[src/rtl/mode_nav_controller.sv]
// mode_nav_controller
//   Debounces five push buttons and runs the MENU / PREVIEW / ACTIVE
//   navigation FSM for the seven-segment mode selector.
// Ports:
//   IN_CLK         single clock, rising edge
//   IN_RST_N       asynchronous active-low reset
//   IN_BTN[4:0]    raw buttons, active high (0 confirm, 1 back, 2 prev, 3 next, 4 aux)
//   OUT_DATA[2:0]  display selector index (0 = select screen, 1..NUM_MODES = mode)
//   OUT_ACTIVE     high while a mode runs
//   OUT_MODE_EN    one-hot enable, bit k = mode k+1 active
//   OUT_KEY_PULSE  one-cycle key pulses forwarded to the active mode
module mode_nav_controller #(
  parameter int DEBOUNCE_CYCLES = 1_000_000,
  parameter int TIMEOUT_CYCLES  = 1_000_000_000,
  parameter int NUM_MODES       = 5
) (
  input  logic       IN_CLK,
  input  logic       IN_RST_N,
  input  logic [4:0] IN_BTN,
  output logic [2:0] OUT_DATA,
  output logic       OUT_ACTIVE,
  output logic [6:0] OUT_MODE_EN,
  output logic [4:0] OUT_KEY_PULSE
);
  localparam int DW = $clog2(DEBOUNCE_CYCLES + 1);
  localparam int IW = $clog2(TIMEOUT_CYCLES + 1);

  typedef enum logic [1:0] {S_MENU, S_PREVIEW, S_ACTIVE} state_t;

  logic [4:0] r_sync1, r_sync2, r_level_d, r_pulse;
  logic [4:0] w_level;

  // Synchronizer plus one-stage edge detector on the debounced levels.
  always_ff @(posedge IN_CLK or negedge IN_RST_N) begin
    if (!IN_RST_N) begin
      r_sync1   <= '0;
      r_sync2   <= '0;
      r_level_d <= '0;
      r_pulse   <= '0;
    end else begin
      r_sync1   <= IN_BTN;
      r_sync2   <= r_sync1;
      r_level_d <= w_level;
      r_pulse   <= w_level & ~r_level_d;
    end
  end

  for (genvar gi = 0; gi < 5; gi++) begin : g_db
    logic [DW-1:0] r_cnt;
    logic          r_lvl;
    // Level flips on the DEBOUNCE_CYCLES-th consecutive disagreeing cycle.
    always_ff @(posedge IN_CLK or negedge IN_RST_N) begin
      if (!IN_RST_N) begin
        r_cnt <= '0;
        r_lvl <= 1'b0;
      end else if (r_sync2[gi] == r_lvl) begin
        r_cnt <= '0;
      end else if (r_cnt == DW'(DEBOUNCE_CYCLES - 1)) begin
        r_cnt <= '0;
        r_lvl <= r_sync2[gi];
      end else begin
        r_cnt <= r_cnt + 1'b1;
      end
    end
    assign w_level[gi] = r_lvl;
  end

  state_t        r_state;
  logic [2:0]    r_cursor;
  logic [IW-1:0] r_idle;

  // Priority back > confirm > next > prev; lower ones are masked.
  logic w_back, w_conf, w_next, w_prev, w_timeout;
  logic [2:0] w_cur_inc, w_cur_dec;
  logic [6:0] w_en_cur;
  assign w_back    = r_pulse[1];
  assign w_conf    = r_pulse[0] & ~r_pulse[1];
  assign w_next    = r_pulse[3] & ~r_pulse[1] & ~r_pulse[0];
  assign w_prev    = r_pulse[2] & ~r_pulse[1] & ~r_pulse[0] & ~r_pulse[3];
  assign w_timeout = (r_idle == IW'(TIMEOUT_CYCLES));
  assign w_cur_inc = (r_cursor == 3'(NUM_MODES)) ? 3'd1 : r_cursor + 3'd1;
  assign w_cur_dec = (r_cursor == 3'd1) ? 3'(NUM_MODES) : r_cursor - 3'd1;
  assign w_en_cur  = 7'b1 << (r_cursor - 3'd1);

  // Idle counter only runs in PREVIEW; any press pulse restarts it. Held at 0
  // elsewhere so entry to PREVIEW always starts from 0.
  always_ff @(posedge IN_CLK or negedge IN_RST_N) begin
    if (!IN_RST_N)
      r_idle <= '0;
    else if (r_state != S_PREVIEW || |r_pulse)
      r_idle <= '0;
    else if (!w_timeout)
      r_idle <= r_idle + 1'b1;
  end

  always_ff @(posedge IN_CLK or negedge IN_RST_N) begin
    if (!IN_RST_N) begin
      r_state       <= S_MENU;
      r_cursor      <= 3'd1;
      OUT_DATA      <= '0;
      OUT_ACTIVE    <= 1'b0;
      OUT_MODE_EN   <= '0;
      OUT_KEY_PULSE <= '0;
    end else begin
      OUT_KEY_PULSE <= '0;
      case (r_state)
        S_MENU: begin
          if (w_conf | w_next | w_prev) begin
            r_state  <= S_PREVIEW;
            OUT_DATA <= r_cursor;
          end
        end
        S_PREVIEW: begin
          if (w_back) begin
            r_state  <= S_MENU;
            OUT_DATA <= '0;
          end else if (w_conf) begin
            r_state     <= S_ACTIVE;
            OUT_ACTIVE  <= 1'b1;
            OUT_MODE_EN <= w_en_cur;
          end else if (w_next) begin
            r_cursor <= w_cur_inc;
            OUT_DATA <= w_cur_inc;
          end else if (w_prev) begin
            r_cursor <= w_cur_dec;
            OUT_DATA <= w_cur_dec;
          end else if (!r_pulse[4] && w_timeout) begin
            // aux still counts as activity and beats the timeout
            r_state  <= S_MENU;
            OUT_DATA <= '0;
          end
        end
        S_ACTIVE: begin
          if (w_back) begin
            r_state     <= S_PREVIEW;
            OUT_ACTIVE  <= 1'b0;
            OUT_MODE_EN <= '0;
          end else begin
            OUT_KEY_PULSE <= r_pulse & 5'b11101;
          end
        end
        default: begin
          r_state     <= S_MENU;
          OUT_DATA    <= '0;
          OUT_ACTIVE  <= 1'b0;
          OUT_MODE_EN <= '0;
        end
      endcase
    end
  end
endmodule

[config.mk]
export PLATFORM = ihp-sg13g2
export DESIGN_NAME = mode_nav_controller
export DESIGN_NICKNAME = d
export VERILOG_FILES = /design/src/rtl/mode_nav_controller.sv
export SDC_FILE = /design/constraint.sdc
export NUM_CORES = 1
export LEC_CHECK = 0
export BUFFER_PORTS_ARGS = -buffer_cell sg13g2_buf_2
export CORE_MARGIN = 18
export CORE_UTILIZATION = 50
export CTS_CLUSTER_SIZE = 8
export DETAILED_ROUTE_END_ITERATION = 6
export MAX_ROUTING_LAYER = Metal4
export PLACE_DENSITY_LB_ADDON = 0.05
export SYNTH_ARGS = -nofsm -noshare
export SYNTH_HDL_FRONTEND = slang
export SYNTH_SLANG_ARGS = --single-unit
[constraint.sdc]
create_clock -name IN_CLK -period 2.8 [get_ports IN_CLK]
set_input_delay 0.56 -clock IN_CLK [delete_from_list [all_inputs] [get_ports IN_CLK]]
set_output_delay 0.56 -clock IN_CLK [all_outputs]
set_load 0.02 [all_outputs]
=== Yosys cells after proc, flatten, opt, wreduce, memory -nomap -nowiden ===
Index checks and enable logic that the tools add are counted.

* Output and inout bits: 16
* Logic and storage cells: 133
* Bits in registers: 176
* Input bits: 7

* Multiplexer cells: 41
* Eq/ne operators: 26
* $add $sub $neg: 8
* Bitwise gates (word level): 21
* Shift operators: 1
* Reductions and logical operators: 15

{| class="wikitable"
|+ Operator list
! cell !! count
|-
| two-way mux 20 bit || 10
|-
| adder 20 x 1 -> 20 bit, second input constant || 5
|-
| equality test 20 bit, second input constant || 5
|-
| two-way mux 30 bit || 2
|-
| adder 30 x 1 -> 30 bit, second input constant || 1
|-
| equality test 30 bit, second input constant || 1
|-
| two-way mux 3 bit || 10
|-
| two-way mux 7 bit || 3
|-
| case mux 7 bit (3 select lines) || 1
|-
| two-way mux 2 bit || 7
|-
| inequality test 4 bit, second input constant || 3
|-
| AND reduction 4 bit || 3
|-
| NOT 1 bit || 11
|-
| two-way mux 5 bit || 2
|-
| AND reduction 2 bit || 5
|-
| case mux 3 bit (3 select lines) || 1
|-
| inequality test 2 bit, second input constant || 4
|-
| << shifter 1 x 3 -> 7 bit, first input constant || 1
|-
| bitwise AND 1 bit || 6
|-
| case mux 2 bit (3 select lines) || 1
|-
| bitwise AND 5 bit || 1
|-
| equality test 1 bit || 5
|-
| inequality test 5 bit, second input constant || 1
|-
| NOT 5 bit || 1
|-
| 18 further kinds || 22
|}

=== Depth between registers and ports, before layout ===
Gate-level depths: netlist of the first run.

* Depth after elaboration: 9
* Gate-level depth with buffers: 8
* Mapped depth without buffers: 6

=== Worst setup path before layout of the first run ===
Ideal clock, no wire load.

* Path kind: flip-flop to flip-flop
* From: register r_idle[0]
* To: register r_idle[18]
* Arrival: 1.131 ns
* Buffers on the path: 2
* Data required time: 2.680 ns
* Setup slack: 1.549 ns
* Period minus slack after synthesis: 1.251 ns
* Library setup time: 0.120 ns
* Stages on the path, launching flop included: 9
* Path through: dfrbpq_1 buf_8 and4_1 nand3_1 buf_4 nor3_2 nand3_1 o21ai_1 and4_1

* Longest elaborated chain between the ends: 3
* Elaborated cells between the ends (all ways): 5
* Those cells by class: add/sub: 1; eq/ne: 2; mux: 2

{| class="wikitable"
|+ RTL lines
! item !! line !! RTL
|-
| start, declared || 70 || <nowiki>logic [IW-1:0] r_idle;</nowiki>
|-
| start signal, assigned || 93 || <nowiki>r_idle <= r_idle + 1'b1;</nowiki>
|-
| adder 30 x 1 -> 30 bit || 93 ||
|-
| two-way mux 30 bit || 92 || <nowiki>else if (!w_timeout)</nowiki>
|-
| two-way mux 30 bit || 90 || <nowiki>else if (r_state != S_PREVIEW || |r_pulse)</nowiki>
|}

Several ways; a longest one is shown, not always the timed one. The select of a mux whose other input is x is not followed.
A chain may end at the register's enable or synchronous reset.

=== Worst setup path after layout of the first run ===
* From: register r_idle[0]
* To: register r_idle[28]

The elaborated chain is that of the path after synthesis.

==> results of run 1 <==
[final timing paths]
| kind | startpoint | end | cells past startpoint |
|---|---|---|---|
| setup / recovery | r_idle[0]$_DFFE_PN0P_ | r_idle[28]$_DFFE_PN0P_ | 6 |
| hold / removal | r_sync1[1]$_DFF_PN0_ | r_sync2[1]$_DFF_PN0_ | 0 |
| setup reg to reg | r_idle[0]$_DFFE_PN0P_ | r_idle[28]$_DFFE_PN0P_ | 6 |
| hold reg to reg | r_sync1[1]$_DFF_PN0_ | r_sync2[1]$_DFF_PN0_ | 0 |
| max in group asynchronous | IN_RST_N | r_idle[9]$_DFFE_PN0P_ | 4 |
| min in group asynchronous | IN_RST_N | g_db[1].r_cnt[0]$_DFF_PN0_ | 1 |
[stage by stage]
stage / setup WS, ps / utilization, % / instance area [sq um]
after floorplan: 1549 / - / 14760
after global placement: 1223 / 51.37 / 14970
after detailed placement: 1201 / 51.37 / 14970
after CTS: 1277 / 56.81 / 16560
after global routing: 1109 / 56.81 / 16560
final: 1267 / 56.81 / 16560
[final cells by class]
type / count / area [sq um]
Fill cell: 1510 / 12590
Clock inverter: 15 / 81.65
Timing Repair Buffer: 65 / 511.7
Inverter: 33 / 179.6
Tie cell: 1 / 7.258
Sequential cell: 175 / 8573
Multi-Input combinational cell: 554 / 5703
Clock buffer: 49 / 1504
[power by group through the flow]
stage / Sequential, mW / Combinational (mW) / Clock (mW)
6_report: 3.42 / 0.0738 / 2.50
5_1_grt: 3.42 / 0.0840 / 2.65
4_1_cts: 3.42 / 0.0765 / 2.54
3_5_place_dp: 3.45 / 0.0762 / 0
3_3_place_gp: 3.45 / 0.0733 / 0
2_1_floorplan: 3.45 / 0.0286 / 0
[metal layers]
layer | up-vias | share of wire (%)
Metal5 | - | 0
Metal4 | 0 | 0.66
Metal3 | 31 | 46
Metal2 | 2467 | 54
Metal1 | 2958 | -
[registers in the layout, summed over array words and instances (netlist names), 2 cells and up]
signal and count:
OUT_KEY_PULSE 4, OUT_MODE_EN 7, OUT_DATA 3, r_cursor 3, r_sync1 5, r_state 2
r_idle 30, g_db.r_lvl 5, g_db.r_cnt 100, r_level_d 5, r_sync2 5, r_pulse 5
[kinds of logic (layout without fill, tap and decap cells)]
family                 count (synthesis)  after routing  synth area share, %
AND/OR/NAND/NOR                      379            379                22.34
other                                  1              1              0.04917
flip-flops                           175            175                58.08
XOR/XNOR                             127            127                12.49
AO/OA/AOI/OAI                         38             38                2.581
buffers and inverters                 69            162                3.233
multiplexers                          10             10                1.229
[placed cells by master, fill, tap and decap left out]
cell      instances
buf_16           16
or4_1             1
nor2b_1          10
mux2_1           10
xnor2_1          70
and3_1            3
or2_1             5
nor2_1          152
nand2_2           1
buf_2            22
nor3_1           16
xor2_1           57
or3_1             1
nor3_2            3
nor4_1           29
a22oi_1           2
tielo             1
nor2_2            1
nand3_1          38
and4_1            7
nand2_1          45
dfrbpq_1        175
buf_8            33
nand4_1          35
buf_1            43
nand3b_1          1
inv_1            48
a21o_1            9
nor4_2            1
nand2b_1         13
and2_1           17
a21oi_1          10
o21ai_1          17
==> flow_summary.toml, run 1 <==
[run_status]
status = "finished, violations left"
violations = "fanout limit"

[job]
cap_violations = 0

[routing]
wl_metal3_um = 9143
drt-total-wl_um = 20010
dr.pass1.iters = 4
drt_iter0_drc = 227
wire_per_inst_um = 22.43
ant_nets = 0
drcViolationCount = 0
wl_metal2_um = 10740
post_drt_via_cell_ratio = 6.117
metal4WireLength_um = 132
via_count = 5456

[finish]
fin_nets = 886
instances_no_fill = 892
synthToLayoutAreaGrowth_pct = 12.19
drive_gt1_share_pct = 8.632
n_antenna_cell = 0

[floorplan]
core_area_sq_mm = 0.02915
taps = 0
die_y_um = 207.8
start_util_pct = 50.64
rows = 45
die_area_sq_mm = 0.04319
io_pins = 23
die_w_um = 207.8

[global_routing]
grt_use_metal3_pct = 10.79
metal4_usage_pct = 0.04130
busiest_layer = "Metal2"
grtUsagemetal2_pct = 15.70
grt_pass1_vias = 5918
grt_remaining_overflow = 0
track_usage_pct = 9.008
grt_first_pass_wirelength_um = 33910
grt_max_degree = 17
grt_antenna_before_repair = 0

[setup_path]
cpLargestDelayFamily = "simple AND/OR/NAND/NOR gates"
slowest_stage = "nor3_2"
crit_path_start_kind = "flop"
worstPathArrival_ps = 1780
critPathKind = "reg -> reg"
r2r_slack_ps = 1270
path_buf_inv = 0
required_ps = 3050
max_stage_delay_ps = 320
crit_path_end_kind = "flop"
crit_fanout = 8
crit_chain = "and4_1 -> nand3_1 -> nor3_2 -> nand4_1 -> xor2_1 -> nor2_1"

[cts]
cts_hold_buffers = 0
cts_tree = "built"
clock_path_buffers = 3
cts_buffers = 49
ctsResizeCount = 0
cts_root_buf = "buf_8"
clkTransAtPathRegs_ps = 30
numClockSinks = 175
htree_num_levels = 5
post_cts.repair.setup_buffers = 0
clk_latency_ps = 370

[power_and_ir_drop]
combinationalPowerShare_pct = 1.2
clkPwrFrac_pct = 41.7
powerDensity_mw_per_mm2 = 362.0
p_sw_share_pct = 14.32
p_leak_nw = 881.7
ir_drop_v = 0.01619
total_power_mw = 5.995
p_switching_mw = 0.8584
p_int_mw = 5.136
power_frac_seq_pct = 57.1

[logic_synthesis]
yosysMostFrequentCell = "dfrbpq_1"
ys.flop_type = "dfrbpq_1"
netlist_top_cells_area = "dfrbpq_1, nor2_1, xnor2_1"
synth.distinct_cells = 33
ys_ff_latch = 175
synth_common_cells = "dfrbpq_1, nor2_1, xnor2_1"
ys_seq_area_share_pct = 58.08
syn-cell-area_sq_mm = 0.01476
avgSynthCellArea_sq_um = 18.47
synth_top_area_cell = "dfrbpq_1"
synth_top_area_share_pct = 58.08
synth_fp_nets = 806
yosys_warnings = 1
synthCells = 799

[sta]
max_slew_margin_pct = 83.36
rsz0062_at_grt = "no"
clock.fmax_ghz = 0.6523
fin_crit_sh_pct = 54.75
final-setup-viol-count = 0
hold_violations = 0
final.setup.tns_ps = 0
tightest_slew_ps = 417.3
drv_fanout = 1
timing.hold.ws_ps = 192.4
slew_violations = 0
timing.final.crit_period_ps = 1533
skew_ps = 4.503

[placed_design]
port_buffers = 21
dp_hpwl_um = 14320
dp_cells = 828
place.gp.congestion = 0.5612

[worst_hold_path]
hp-class = "reg -> reg"
Note: power is estimated with default switching activity, not from simulation.
==> run 2: changes to the inputs <==
==> constraint.sdc (replaced) <==
create_clock -name IN_CLK -period 1.6 [get_ports IN_CLK]
set_input_delay 0.32 -clock IN_CLK [delete_from_list [all_inputs] [get_ports IN_CLK]]
set_output_delay 0.32 -clock IN_CLK [all_outputs]
set_load 0.02 [all_outputs]
==> run 2 against run 1 <==
  * The flow still finishes with violations (fanout limit)
  * Routed wire length grew 0.78%
  * Worst setup slack lost 1100 ps
  * Clock skew grew 3.4 ps
  * Cell count grew 2.0%
  * Critical path depth is the same
  * Sequential cell count is the same
  * Utilization grew 0.70 points
  * Count of clock-buffer cells in the layout is the same
  * Clock power grew 75%
  * Fmax grew 6.7%
  * Largest power group unchanged
==> flow_summary.toml, run 2 (same netlist as run 1, synthesis figures left out) <==
[routing]
drcViolationCount = 0
dr.pass1.iters = 4
wl_metal2_um = 11010
drt_iter0_drc = 197
drt-total-wl_um = 20170
via_count = 5555
ant_nets = 0
wl_metal3_um = 9005
metal4WireLength_um = 153
wire_per_inst_um = 22.16
post_drt_via_cell_ratio = 6.104

[job]
cap_violations = 0

[run_status]
status = "finished, violations left"
violations = "fanout limit"

[power_and_ir_drop]
combinationalPowerShare_pct = 1.4
total_power_mw = 10.50
power_frac_seq_pct = 57.0
powerDensity_mw_per_mm2 = 626.6
clkPwrFrac_pct = 41.7
p_leak_nw = 870.8
p_switching_mw = 1.506
p_sw_share_pct = 14.33
p_int_mw = 8.998
ir_drop_v = 0.01091

[sta]
max_slew_margin_pct = 84.96
skew_ps = 7.862
rsz0062_at_grt = "no"
hold_violations = 0
drv_fanout = 1
final-setup-viol-count = 0
tightest_slew_ps = 377.1
fin_crit_sh_pct = 89.80
final.setup.tns_ps = 0
slew_violations = 0
timing.final.crit_period_ps = 1437
clock.fmax_ghz = 0.6960

[finish]
synthToLayoutAreaGrowth_pct = 13.58
regMostFlops = "g_db.r_cnt"
top_regs = "g_db.r_cnt: 100 flops, r_idle: 30 flops, OUT_MODE_EN: 7 flops"
n_antenna_cell = 0
drive_gt1_share_pct = 9.670
largest_reg_flops = 100
final_cell_mix = "dfrbpq_1, nor2_1, xnor2_1"
fin_nets = 904
final_common_cell = "dfrbpq_1"

[setup_path]
path_buf_inv = 0
crit_fanout = 5
crit_path_end_kind = "flop"
max_stage_delay_ps = 240
critPathKind = "reg -> reg"
required_ps = 1850
crit_chain = "and4_1 -> nand3_1 -> nor3_2 -> nand3_1 -> o21ai_1 -> and4_1"
worstPathArrival_ps = 1690
crit_path_start_kind = "flop"
cpLargestDelayFamily = "simple AND/OR/NAND/NOR gates"
slowest_stage = "dfrbpq_1"

[cts]
cts_hold_buffers = 0
numClockSinks = 175
cts_buffers = 49
cts_root_buf = "buf_8"
cts_tree = "built"
clk_latency_ps = 370
htree_num_levels = 5
clkTransAtPathRegs_ps = 30
clock_path_buffers = 3

[global_routing]
grt_first_pass_wirelength_um = 34370
grt_remaining_overflow = 0
grt_antenna_before_repair = 0
track_usage_pct = 9.068
grt_pass1_vias = 5855
grt_max_degree = 17

[worst_hold_path]
hp-class = "in -> reg"

[floorplan]
taps = 0
die_w_um = 207.8
die_area_sq_mm = 0.04319
core_area_sq_mm = 0.02915
die_y_um = 207.8
start_util_pct = 50.64
io_pins = 23
rows = 45

[placed_design]
place.gp.congestion = 0.5634
port_buffers = 21
dp_hpwl_um = 14620
==> run 2: cell types whose count changed in the layout (fill, tap and decap cells not counted) <==
| cell | delta |
|---|---|
| buf_2 | +6 |
| nor3_1 | -1 |
| nor3_2 | +1 |
| buf_1 | +8 |
| buf_4 | +1 |
| buf_8 | +3 |
==> run 2: worst register-to-register path, delay by kind of cell, from the launching register on <==
kind / cells / stage delay, ps
and+or+nand+nor: 5 / 970
DFF: 1 / 240
AOI/OAI and AO/OA: 1 / 110
==> run 2: final cells by class <==
cell class / count / area [sq um]
Clock buffer: 49 / 1504
Multi-Input combinational cell: 554 / 5710
Fill cell: 1504 / 12380
Tie cell: 1 / 7.258
Sequential cell: 175 / 8573
Timing Repair Buffer: 83 / 709.4
Inverter: 33 / 179.6
Clock inverter: 15 / 81.65
==> run 2: metrics by stage <==
| stage | worst slack [ps] | instances | hold WS [ps] | util, % | instance area, sq um |
|---|---|---|---|---|---|
| global route | 9.386 | 910 | 4.090 | 57.52 | 16770 |
| floorplan | 348.8 | 799 | 183.6 | - | 14760 |
| CTS | 132.0 | 909 | 13.95 | 57.41 | 16730 |
| detailed placement | 154.5 | 845 | 184.2 | 51.97 | 15150 |
| global placement | 253.0 | 845 | 185.0 | 51.97 | 15150 |
| finish | 163.1 | 910 | 39.85 | 57.52 | 16770 |
==> run 2: worst paths after layout <==
check	start	to	slack, ps	depth (start not counted)
worst min-delay path	IN_BTN[3]	r_sync1[3]$_DFF_PN0_	40	1
worst max register to register	r_idle[1]$_DFFE_PN0P_	r_idle[18]$_DFFE_PN0P_	160	6
min in group asynchronous	IN_RST_N	g_db[0].r_cnt[2]$_DFF_PN0_	230	1
worst min register to register	r_sync1[4]$_DFF_PN0_	r_sync2[4]$_DFF_PN0_	190	0
max in group asynchronous	IN_RST_N	g_db[2].r_cnt[3]$_DFF_PN0_	880	4
worst max-delay path	r_idle[1]$_DFFE_PN0P_	r_idle[18]$_DFFE_PN0P_	160	6
==> run 2: repair_timing <==
item / CTS / global route
endpoints found under the setup margin: 0 / 2
setup buffers: 0 / 1
resized for setup: 0 / 1
==> run 2: per-layer routing <==
layer | GRT usage, % | vias to the layer above | share of wire [%]
Metal1 | - | 3003 | -
Metal2 | 16.27 | 2512 | 55
Metal3 | 10.53 | 40 | 45
Metal4 | 0 | 0 | 0.76
Metal5 | - | - | 0
==> run 2: power groups by stage <==
stage | clock network, mW | registers (mW) | logic [mW]
final | 4.38 | 5.98 | 0.142
after global routing | 4.66 | 5.98 | 0.160
after CTS | 4.45 | 5.98 | 0.146
after detailed placement | 0 | 6.03 | 0.145
after global placement | 0 | 6.03 | 0.141
after floorplan | 0 | 6.03 | 0.0500
